===== src/rtl/branch_predictor.sv =====
// Direct-mapped branch target buffer with per-entry saturating direction counters
// and a registered misprediction redirect/counter stage.
module branch_predictor #(
  parameter int ADDR_W  = 64,
  parameter int ENTRIES = 16,
  parameter int CNT_W   = 2
) (
  input  logic              clk,
  input  logic              rst,
  input  logic [ADDR_W-1:0] lk_pc,
  output logic              lk_hit,
  output logic              lk_taken,
  output logic [ADDR_W-1:0] lk_target,
  input  logic              up_valid,
  input  logic [ADDR_W-1:0] up_pc,
  input  logic              up_taken,
  input  logic [ADDR_W-1:0] up_target,
  input  logic              up_pred_taken,
  input  logic [ADDR_W-1:0] up_pred_target,
  input  logic              flush,
  output logic              mispredict,
  output logic [ADDR_W-1:0] redirect_pc,
  output logic [31:0]       mispredict_cnt
);

  localparam int IDX_W = $clog2(ENTRIES);
  localparam int TAG_W = ADDR_W - IDX_W - 2;

  localparam logic [CNT_W-1:0]  CNT_MAX     = {CNT_W{1'b1}};
  localparam logic [CNT_W-1:0]  CNT_WEAK_T  = CNT_W'(1) << (CNT_W - 1);
  localparam logic [CNT_W-1:0]  CNT_WEAK_NT = CNT_WEAK_T - CNT_W'(1);
  localparam logic [ADDR_W-1:0] PC_STEP     = ADDR_W'(4);

  function automatic logic [CNT_W-1:0] sat_inc(input logic [CNT_W-1:0] c);
    return (c == CNT_MAX) ? c : c + CNT_W'(1);
  endfunction

  function automatic logic [CNT_W-1:0] sat_dec(input logic [CNT_W-1:0] c);
    return (c == '0) ? c : c - CNT_W'(1);
  endfunction

  function automatic logic [31:0] sat_inc32(input logic [31:0] c);
    return (c == 32'hFFFF_FFFF) ? c : c + 32'd1;
  endfunction

  logic [ENTRIES-1:0] valid_mem;
  logic [TAG_W-1:0]   tag_mem    [ENTRIES];
  logic [ADDR_W-1:0]  target_mem [ENTRIES];
  logic [CNT_W-1:0]   cnt_mem    [ENTRIES];

  logic [IDX_W-1:0]  lk_idx;
  logic [TAG_W-1:0]  lk_tag;
  logic [IDX_W-1:0]  up_idx;
  logic [TAG_W-1:0]  up_tag;
  logic              up_hit;
  logic              vld_p0;
  logic              mispred_p0;
  logic [ADDR_W-1:0] correct_pc_p0;
  logic              mispredict_p1;
  logic [ADDR_W-1:0] redirect_pc_p1;
  logic [31:0]       mispredict_cnt_p1;

  // Stage p0: combinational lookup; reads see the table as of the last edge
  always_comb begin
    lk_idx    = lk_pc[IDX_W+1:2];
    lk_tag    = lk_pc[ADDR_W-1:IDX_W+2];
    lk_hit    = valid_mem[lk_idx] && (tag_mem[lk_idx] == lk_tag);
    lk_taken  = lk_hit && cnt_mem[lk_idx][CNT_W-1];
    lk_target = lk_hit ? target_mem[lk_idx] : lk_pc + PC_STEP;
  end

  always_comb begin
    vld_p0        = up_valid;
    up_idx        = up_pc[IDX_W+1:2];
    up_tag        = up_pc[ADDR_W-1:IDX_W+2];
    up_hit        = valid_mem[up_idx] && (tag_mem[up_idx] == up_tag);
    correct_pc_p0 = up_taken ? up_target : up_pc + PC_STEP;
    mispred_p0    = vld_p0 && ((up_taken != up_pred_taken) ||
                               (up_taken && up_pred_taken && (up_target != up_pred_target)));
  end

  always_ff @(posedge clk or negedge rst) begin
    if (!rst) begin
      valid_mem <= '0;
      for (int i = 0; i < ENTRIES; i++) cnt_mem[i] <= CNT_WEAK_NT;
    end else if (flush) begin
      valid_mem <= '0;
    end else if (vld_p0) begin
      if (up_hit) begin
        cnt_mem[up_idx] <= up_taken ? sat_inc(cnt_mem[up_idx]) : sat_dec(cnt_mem[up_idx]);
      end else if (up_taken) begin
        valid_mem[up_idx] <= 1'b1;
        cnt_mem[up_idx]   <= CNT_WEAK_T;
      end
    end
  end

  // Tag/target payload is only meaningful behind a valid bit, so it carries no reset
  always_ff @(posedge clk) begin
    if (rst && !flush && vld_p0 && up_taken) begin
      tag_mem[up_idx]    <= up_tag;
      target_mem[up_idx] <= up_target;
    end
  end

  // Stage p1: registered redirect and misprediction statistics
  always_ff @(posedge clk or negedge rst) begin
    if (!rst) begin
      mispredict_p1     <= 1'b0;
      redirect_pc_p1    <= '0;
      mispredict_cnt_p1 <= '0;
    end else begin
      mispredict_p1 <= mispred_p0;
      if (mispred_p0) begin
        redirect_pc_p1    <= correct_pc_p0;
        mispredict_cnt_p1 <= sat_inc32(mispredict_cnt_p1);
      end
    end
  end

  assign mispredict     = mispredict_p1;
  assign redirect_pc    = redirect_pc_p1;
  assign mispredict_cnt = mispredict_cnt_p1;

endmodule


===== config.mk =====
export PLATFORM = ihp-sg13g2
export DESIGN_NAME = branch_predictor
export DESIGN_NICKNAME = d
export VERILOG_FILES = /design/src/rtl/branch_predictor.sv
export SDC_FILE = /design/constraint.sdc
export NUM_CORES = 2
export LEC_CHECK = 0
export BUFFER_PORTS_ARGS = -buffer_cell sg13g2_buf_2
export CAP_MARGIN = 0
export CORE_UTILIZATION = 50
export DETAILED_ROUTE_END_ITERATION = 8
export MAX_ROUTING_LAYER = Metal4
export PLACE_DENSITY = 0.69
export SYNTH_ARGS = -nofsm -noshare
export SYNTH_HDL_FRONTEND = slang
export SYNTH_SLANG_ARGS = --single-unit

===== constraint.sdc =====
create_clock -name clk -period 3.6 [get_ports clk]
set_clock_uncertainty 0.2 [all_clocks]
set_input_delay 0.36 -clock clk [delete_from_list [all_inputs] [get_ports clk]]
set_output_delay 0.36 -clock clk [all_outputs]
set_load 0.05 [all_outputs]

===== ihp-sg13g2_excerpts/config.mk =====
# Excerpt of ihp-sg13g2/config.mk
# The design's config.mk overrides what is set with ?=.
export DONT_USE_CELLS += \
sg13g2_lgcp_1 \
sg13g2_sighold \
sg13g2_slgcp_1 \
sg13g2_dfrbp_2
export IO_PLACER_V ?= Metal2
export IO_PLACER_H ?= Metal3
export MIN_ROUTING_LAYER    ?= Metal2
export MAX_ROUTING_LAYER    ?= Metal5

===== ihp-sg13g2_excerpts/tech.lef =====
# Excerpt of ihp-sg13g2/lef/sg13g2_tech.lef
LAYER Metal1
  TYPE ROUTING ;
  DIRECTION HORIZONTAL ;
  PITCH 0.42 ;
  WIDTH 0.16 ;
END Metal1
LAYER Metal2
  TYPE ROUTING ;
  DIRECTION VERTICAL ;
  PITCH 0.48 ;
  WIDTH 0.20 ;
END Metal2
LAYER Metal3
  TYPE ROUTING ;
  DIRECTION HORIZONTAL ;
  PITCH 0.42 ;
  WIDTH 0.20 ;
END Metal3
LAYER Metal4
  TYPE ROUTING ;
  DIRECTION VERTICAL ;
  PITCH 0.48 ;
  WIDTH 0.20 ;
END Metal4
LAYER Metal5
  TYPE ROUTING ;
  DIRECTION HORIZONTAL ;
  PITCH 0.42 ;
  WIDTH 0.20 ;
END Metal5
# Excerpt of ihp-sg13g2/lef/sg13g2_stdcell.lef
SITE CoreSite
  CLASS CORE ;
  SIZE 0.48 BY 3.78 ;
END CoreSite

===== ihp-sg13g2_excerpts/setRC.tcl =====
# Excerpt of ihp-sg13g2/setRC.tcl
# kohm/um and pF/um, for estimates until the routed wires are extracted.
set_layer_rc -layer Metal2 -resistance 2.53519E-03 -capacitance 1.69121E-04
set_layer_rc -layer Metal3 -resistance 1.54329E-03 -capacitance 1.82832E-04
set_layer_rc -layer Metal4 -resistance 6.31424E-04 -capacitance 1.66454E-04
set_layer_rc -layer Metal5 -resistance 6.84051E-04 -capacitance 8.57431E-05
set_wire_rc -signal -resistance 2.07259E-03 -capacitance 1.73072E-04
set_wire_rc -clock -resistance 2.48603E-03 -capacitance 1.44812E-04

===== ihp-sg13g2_excerpts/cells.lib =====
/* Parts of the Liberty data used for synthesis and timing (excerpt, values as in the source). It
   holds, for a selection of cell families, the type with the most total area after synthesis. Some
   cells of the worst setup path after layout are included. Some of that path's arcs have their
   delay table, with only the index points near the path's slews and loads. Further tables are
   examples, with their first few index points only. Other cells, attributes and tables are omitted.
   */
/* ihp-sg13g2/lib/sg13g2_stdcell_typ_1p20V_25C.lib */
library (sg13g2_stdcell_typ_1p20V_25C) {
  delay_model : table_lookup;
  capacitive_load_unit (1,pf);
  leakage_power_unit : "1pW";
  time_unit : "1ns";
  voltage_unit : "1V";
  nom_temperature : 25;
  nom_voltage : 1.2;
  operating_conditions (sg13g2_stdcell_typ_1p20V_25C) {
    process : 1;
    temperature : 25;
    voltage : 1.2;
  }
  lu_table_template (TIMING_DELAY_7x7ds1) {
    variable_1 : input_net_transition;
    variable_2 : total_output_net_capacitance;
  }
  power_lut_template (passive_POWER_7x1ds1) {
    variable_1 : input_transition_time;
  }
  cell (sg13g2_buf_1) {
    area : 7.2576;
    cell_leakage_power : 110.317;
    pin (X) {
      direction : "output";
      function : "A";
    }
    pin (A) {
      direction : "input";
      capacitance : 0.00226339;
    }
  }
  cell (sg13g2_buf_16) {
    area : 45.36;
    pin (X) {
      direction : "output";
      function : "A";
      timing () {
        related_pin : "A";
        timing_sense : positive_unate;
        timing_type : combinational;
        cell_rise (TIMING_DELAY_7x7ds1) {
          index_1 ("0.0186, 0.0966");
          index_2 ("0.001, 0.3744");
          values ( \
            "0.0559696, 0.129942", \
            "0.09361, 0.168776" \
          );
        }
      }
    }
    pin (A) {
      direction : "input";
      capacitance : 0.0170499;
    }
  }
  cell (sg13g2_dfrbpq_1) {
    area : 48.9888;
    cell_leakage_power : 510.516;
    pin (Q) {
      direction : "output";
      function : "IQ";
    }
    pin (CLK) {
      direction : "input";
      capacitance : 0.00276968;
      internal_power () {
        rise_power (passive_POWER_7x1ds1) {
          index_1 ("0.0186, 0.0966");
          values ( \
            "0.0110468, 0.0106605" \
          );
        }
      }
    }
    pin (D) {
      direction : "input";
      capacitance : 0.00141962;
    }
    pin (RESET_B) {
      direction : "input";
      capacitance : 0.00508666;
    }
    ff (IQ,IQN) {
      clear : "RESET_B'";
      clocked_on : "CLK";
      next_state : "D";
    }
  }
  cell (sg13g2_mux2_1) {
    area : 18.144;
    cell_leakage_power : 246.339;
    pin (X) {
      direction : "output";
      function : "(!S*A0)+(S*A1)";
    }
    pin (A0) {
      direction : "input";
      capacitance : 0.00278055;
    }
    pin (A1) {
      direction : "input";
      capacitance : 0.00288461;
    }
    pin (S) {
      direction : "input";
      capacitance : 0.00505031;
    }
  }
  cell (sg13g2_nand2_1) {
    area : 7.2576;
    pin (Y) {
      direction : "output";
      function : "!(A*B)";
      timing () {
        related_pin : "B";
        timing_sense : negative_unate;
        timing_type : combinational;
        cell_fall (TIMING_DELAY_7x7ds1) {
          index_1 ("0.0966, 0.174, 0.3294");
          index_2 ("0.001, 0.0234");
          values ( \
            "0.0596944, 0.16506", \
            "0.0739712, 0.196359", \
            "0.0923331, 0.247586" \
          );
        }
      }
    }
    pin (A) {
      direction : "input";
      capacitance : 0.00288593;
    }
    pin (B) {
      direction : "input";
      capacitance : 0.00297812;
    }
  }
  cell (sg13g2_nor4_2) {
    area : 21.7728;
    pin (Y) {
      direction : "output";
      function : "!(A+B+C+D)";
      timing () {
        related_pin : "A";
        timing_sense : negative_unate;
        timing_type : combinational;
        cell_rise (TIMING_DELAY_7x7ds1) {
          index_1 ("0.0966, 0.174");
          index_2 ("0.001, 0.0468");
          values ( \
            "0.13666, 0.41212", \
            "0.153314, 0.431654" \
          );
        }
      }
    }
    pin (A) {
      direction : "input";
      capacitance : 0.00575888;
    }
    pin (B) {
      direction : "input";
      capacitance : 0.00571716;
    }
    pin (C) {
      direction : "input";
      capacitance : 0.00567206;
    }
    pin (D) {
      direction : "input";
      capacitance : 0.00553397;
    }
  }
  cell (sg13g2_xnor2_1) {
    area : 14.5152;
    cell_leakage_power : 194.767;
    pin (Y) {
      direction : "output";
      function : "!(A^B)";
      timing () {
        related_pin : "B";
        timing_sense : non_unate;
        timing_type : combinational;
        cell_rise (TIMING_DELAY_7x7ds1) {
          index_1 ("0.0186, 0.0966, 0.174");
          index_2 ("0.001, 0.0234, 0.039");
          values ( \
            "0.04714, 0.18021, 0.270233", \
            "0.0754391, 0.216223, 0.306536", \
            "0.0931871, 0.250497, 0.341779" \
          );
        }
      }
    }
    pin (A) {
      direction : "input";
      capacitance : 0.00562179;
    }
    pin (B) {
      direction : "input";
      capacitance : 0.00508831;
    }
  }
}

; ---- The excerpt's cells in the synthesized netlist
[synth_cell_usage]
columns = cell_type, count, area_um2
row1 = dfrbpq_1, 2097, 102729.5
row2 = mux2_1, 2289, 41531.6
row3 = buf_1, 558, 4049.7
row4 = xnor2_1, 188, 2728.9
row5 = nand2_1, 217, 1574.9
row6 = nor4_2, 5, 108.9
row7 = buf_16, 1, 45.4
row8 = other types (28), 2657, 48384.5
row9 = all cells, 8012, 201153.3

; ---- Worst setup path after layout, arc by arc
; Extracted parasitics: loads include the wires, and delays are computed at the effective capacitance, not at the whole load.
[layout_launch]
kind = input to output
input_arrival_ns = 0.3600
[layout_arcs]
columns = cell_type, arc, edge_in_out, wire_delay_in_ns, input_transition_ns, load_pF, arc_delay_ns
row1 = buf_2, A->X, rise->rise, 0.0001, 0.0001, 0.0088, 0.0590
row2 = buf_4, A->X, rise->rise, 0.0001, 0.0282, 0.1040, 0.1537
row3 = buf_2, A->X, rise->rise, 0.0105, 0.1170, 0.0360, 0.1539
row4 = buf_1, A->X, rise->rise, 0.0001, 0.0838, 0.0523, 0.2238
row5 = buf_2, A->X, rise->rise, 0.0007, 0.2176, 0.0859, 0.2522
row6 = mux4_1, S1->X, rise->fall, 0.0028, 0.1816, 0.0428, 0.2903
row7 = xnor2_1, B->Y, fall->rise, 0.0021, 0.1527, 0.0125, 0.1668
row8 = nand2_1, B->Y, rise->fall, 0.0002, 0.1489, 0.0059, 0.0950
row9 = nor4_1, C->Y, fall->rise, 0.0000, 0.0582, 0.0058, 0.1676
row10 = nand3_1, B->Y, rise->fall, 0.0001, 0.1602, 0.0084, 0.1448
row11 = nor4_2, A->Y, fall->rise, 0.0001, 0.1048, 0.0107, 0.1969
row12 = buf_2, A->X, rise->rise, 0.0002, 0.1531, 0.0082, 0.1225
row13 = nand3_1, A->Y, rise->fall, 0.0001, 0.0339, 0.0272, 0.2099
row14 = o21ai_1, B1->Y, fall->rise, 0.0009, 0.2392, 0.0160, 0.1622
row15 = buf_4, A->X, rise->rise, 0.0004, 0.1892, 0.0450, 0.1834
row16 = buf_16, A->X, rise->rise, 0.0022, 0.0650, 0.0535, 0.0886
[layout_capture]
t_arrival_ns = 3.0518
required_ns = 3.0400
path_slack_ns = -0.0118

==> qor.yml <==
sta:
  worst_slack_ns: -0.0118
  tightest_slew_ns: 0.664
  rsz0062_at_grt: "true"
  tns_ns: -0.0253
  timing.final.max_slew_violations: 0
  finalCriticalPeriod_ns: 3.61
  finalHoldViolCount: 0
  drv_fanout: 1
  finalSetupViolations: 4
  fin_crit_sh_pct: 100
  max_slew_margin_pct: 73.5
  max_freq_ghz: 0.277
detailed_routing:
  finalWirelength_um: 560000
  ant_nets: 0
  wl_per_cell_um: 49.5
  drt_first_pass_iters: 7
  via_count: 78500
  drt_iter0_drc: 6427
  drc_errors: 0
  vias_per_cell: 6.93
min_path:
  hold_class: "reg -> reg"
  hp-start: "cnt_mem[8]$_DFFE_PN1P_"
  whs_path_depth: 2
  hold_path_end: "cnt_mem[8]$_DFFE_PN1P_"
grt:
  grt_pass1_wl_um: 765000
  grt_max_degree: 17
  grt_use_metal2_pct: 35.5
  metal3_usage_pct: 26.0
  grt_pass1_vias: 80700
  track_usage_pct: 21.3
  antenna_found_initial: 16
  overflow: 0
  use_metal4_pct: 1.41
  top_usage_layer: "Metal2"
floorplan:
  pin_count: 425
  die_w_um: 669
  dieArea_um2: 448000
  rows: 167
  die_h_um: 669
  initial_core_util_pct: 50.3
  taps: 0
  coreArea_um2: 400000
final_layout:
  nets: 11600
  drive_above_1_share_pct: 11.6
  area_growth_pct: 21.1
clocking:
  ctsLongestPathBuffers: 4
  cts_tree: "built"
  clk_latency_ns: 0.48
  htree_num_levels: 6
  path_clk_slew_ns: 0.02
  root_buffer: "buf_16"
  cts-buffers-inserted: 344
  cts_sinks: 2097
worst_setup_path:
  reg2reg_to: "cnt_mem[24]$_DFFE_PN1P_"
  ff2ff_setup_slack_ns: 0.50
  reg2reg_depth: 14
  end_kind: "output pin"
  cp_max_fo: 8
  required_ns: 3.04
  worstSetupPathType: "in -> out"
  critPathArrivalTime_ns: 3.05
  r2r-start: "tag_mem[8][1]$_DFFE_PP_"
  start_kind: "input port"
yosys:
  synth-main-ff-cell: "dfrbpq_1"
  ys_ff_latch: 2097
  ys_seq_area_share_pct: 51.1
  synth_top_area_cell: "dfrbpq_1"
  synth_area_um2: 201000
  yosysMostFrequentCell: "mux2_1"
  synthTopCellsByArea: "dfrbpq_1 (51%), mux2_1 (21%), mux4_1 (15%), buf_1 (2.0%), xnor2_1 (1.4%)"
  ys_warn_count: 1
  syn_inst: 8012
  syn_area_per_cell_um2: 25.1
  synth_top_cell_area_share_pct: 51.1
  yosysUniqueCellTypes: 35
  synth_common_cells: "mux2_1 (2289), dfrbpq_1 (2097), mux4_1 (772)"
pwr:
  leakagePower_uw: 11.7
  ir_worst_vdd_mv: 5.42
  power.density_nw_per_um2: 261
run_status:
  outcome: "finished with violations"
  violations: "max-fanout violations, negative setup slack"
placed_design:
  numPortBuffers: 424
  place_ws_ns: -0.253
  routabilityCongestion: 0.809
  dp_hpwl_um: 444000
job:
  maxCapViolations: 0
[stage by stage]
stage / cell area [um^2] / cells / total power, uW / utilization [%] / hold slack (ns)
global placement: 223000 / 10800 / 41000 / 55.9 / 0.0746
floorplan: 215000 / 9963 / 39000 / - / 0.0630
global route: 244000 / 11300 / 64800 / 60.9 / 0.00119
CTS: 242000 / 11300 / 63300 / 60.6 / 0.0000662
finish: 244000 / 11300 / 63600 / 60.9 / 0.0894
detailed placement: 223000 / 10800 / 41100 / 55.9 / 0.0788
[worst max-delay path: stages]
cell     delay, ns
buf_2         0.06
buf_4         0.15
buf_2         0.15
buf_1         0.22
buf_2         0.25
mux4_1        0.29
xnor2_1       0.17
nand2_1       0.09
nor4_1        0.17
nand3_1       0.14
nor4_2        0.20
buf_2         0.12
nand3_1       0.21
o21ai_1       0.16
buf_4         0.18
buf_16        0.09
[routing by layer]
metal	vias up	wire length (um)	part of all wire [%]
Metal1	36600	-	-
Metal2	38600	265000	47
Metal3	3304	258000	46
Metal4	0	36600	6.5
Metal5	-	0	0
[power breakdown]
group	switching, uW	internal, uW
Combinational	3120	3160
Clock	7580	14800
Sequential	915	34100
Total	11600	52000
[worst max-delay path by stage]
stage / start / to / slack (ns) / cells past startpoint
finish: lk_pc[4] / lk_target[13] / -0.01 / 16
CTS: tag_mem[7][47]$_DFFE_PP_ / lk_target[13] / -0.02 / 14
floorplan: lk_pc[2] / lk_target[13] / 0.41 / 14
global placement: up_pc[2] / cnt_mem[17]$_DFFE_PN0P_ / -0.28 / 16
detailed placement: up_pc[2] / cnt_mem[17]$_DFFE_PN0P_ / -0.25 / 16
global route: tag_mem[3][30]$_DFFE_PP_ / lk_target[13] / -0.17 / 16
[sequential cells by signal, indices dropped and copies added, names as in the netlist]
register        flops
cnt_mem            32
redirect_pc        64
valid_mem          16
target_mem       1024
mispredict_cnt     32
tag_mem           928
mispredict          1
[cell usage in the layout, fill, tap and decap left out, types with 4 or more instances in the layout]
cell type      instances
mux2_1              2283
dfrbpq_1            2090
tiehi               1952
buf_1                954
mux4_1               772
buf_2                612
buf_16               378
nand2_1              215
o21ai_1              212
nor2_1               200
buf_8                197
xnor2_1              188
inv_1                154
nand2b_1             126
dlygate4sd3_1        111
a22oi_1              100
buf_4                 93
nand3_1               92
nand4_1               81
a21oi_1               71
xor2_1                68
and2_1                48
nor4_1                47
nor3_1                44
a221oi_1              42
nor2b_1               41
and4_1                29
a21o_1                29
and3_1                20
or2_1                 18
nor4_2                12
or4_1                  8
dfrbpq_2               7
mux2_2                 6
or3_1                  5
antennanp              4
nand3b_1               4
[kinds of logic after synthesis]
family	share of synthesized area (%)
muxes	35.3
DFF	51.1
other	0.00361
buffers and inverters	5.08
and+or+nand+nor	4.43
xor gates and xnor gates	1.85
AOI/OAI and AO/OA	2.30
[area by class of cell]
| cell class | instances | area, um^2 |
|---|---|---|
| Clock inverter | 1 | 7.26 |
| Tie cell | 1952 | 14200 |
| Clock buffer | 366 | 16600 |
| Timing Repair Buffer | 1979 | 20800 |
| Inverter | 156 | 853 |
| Multi-Input combinational cell | 4768 | 88300 |
| Fill cell | 18400 | 156000 |
| Antenna cell | 4 | 21.8 |
| Sequential cell | 2097 | 103000 |
[what timing repair did]
item,CTS,global route
setup endpoints to repair,66,66
hold buffers,111,0
resized for setup,57,134
endpoints found under the hold margin,781,0
setup buffers,7,16
pin swaps,14,26
Power figures use the tool's default switching activity.
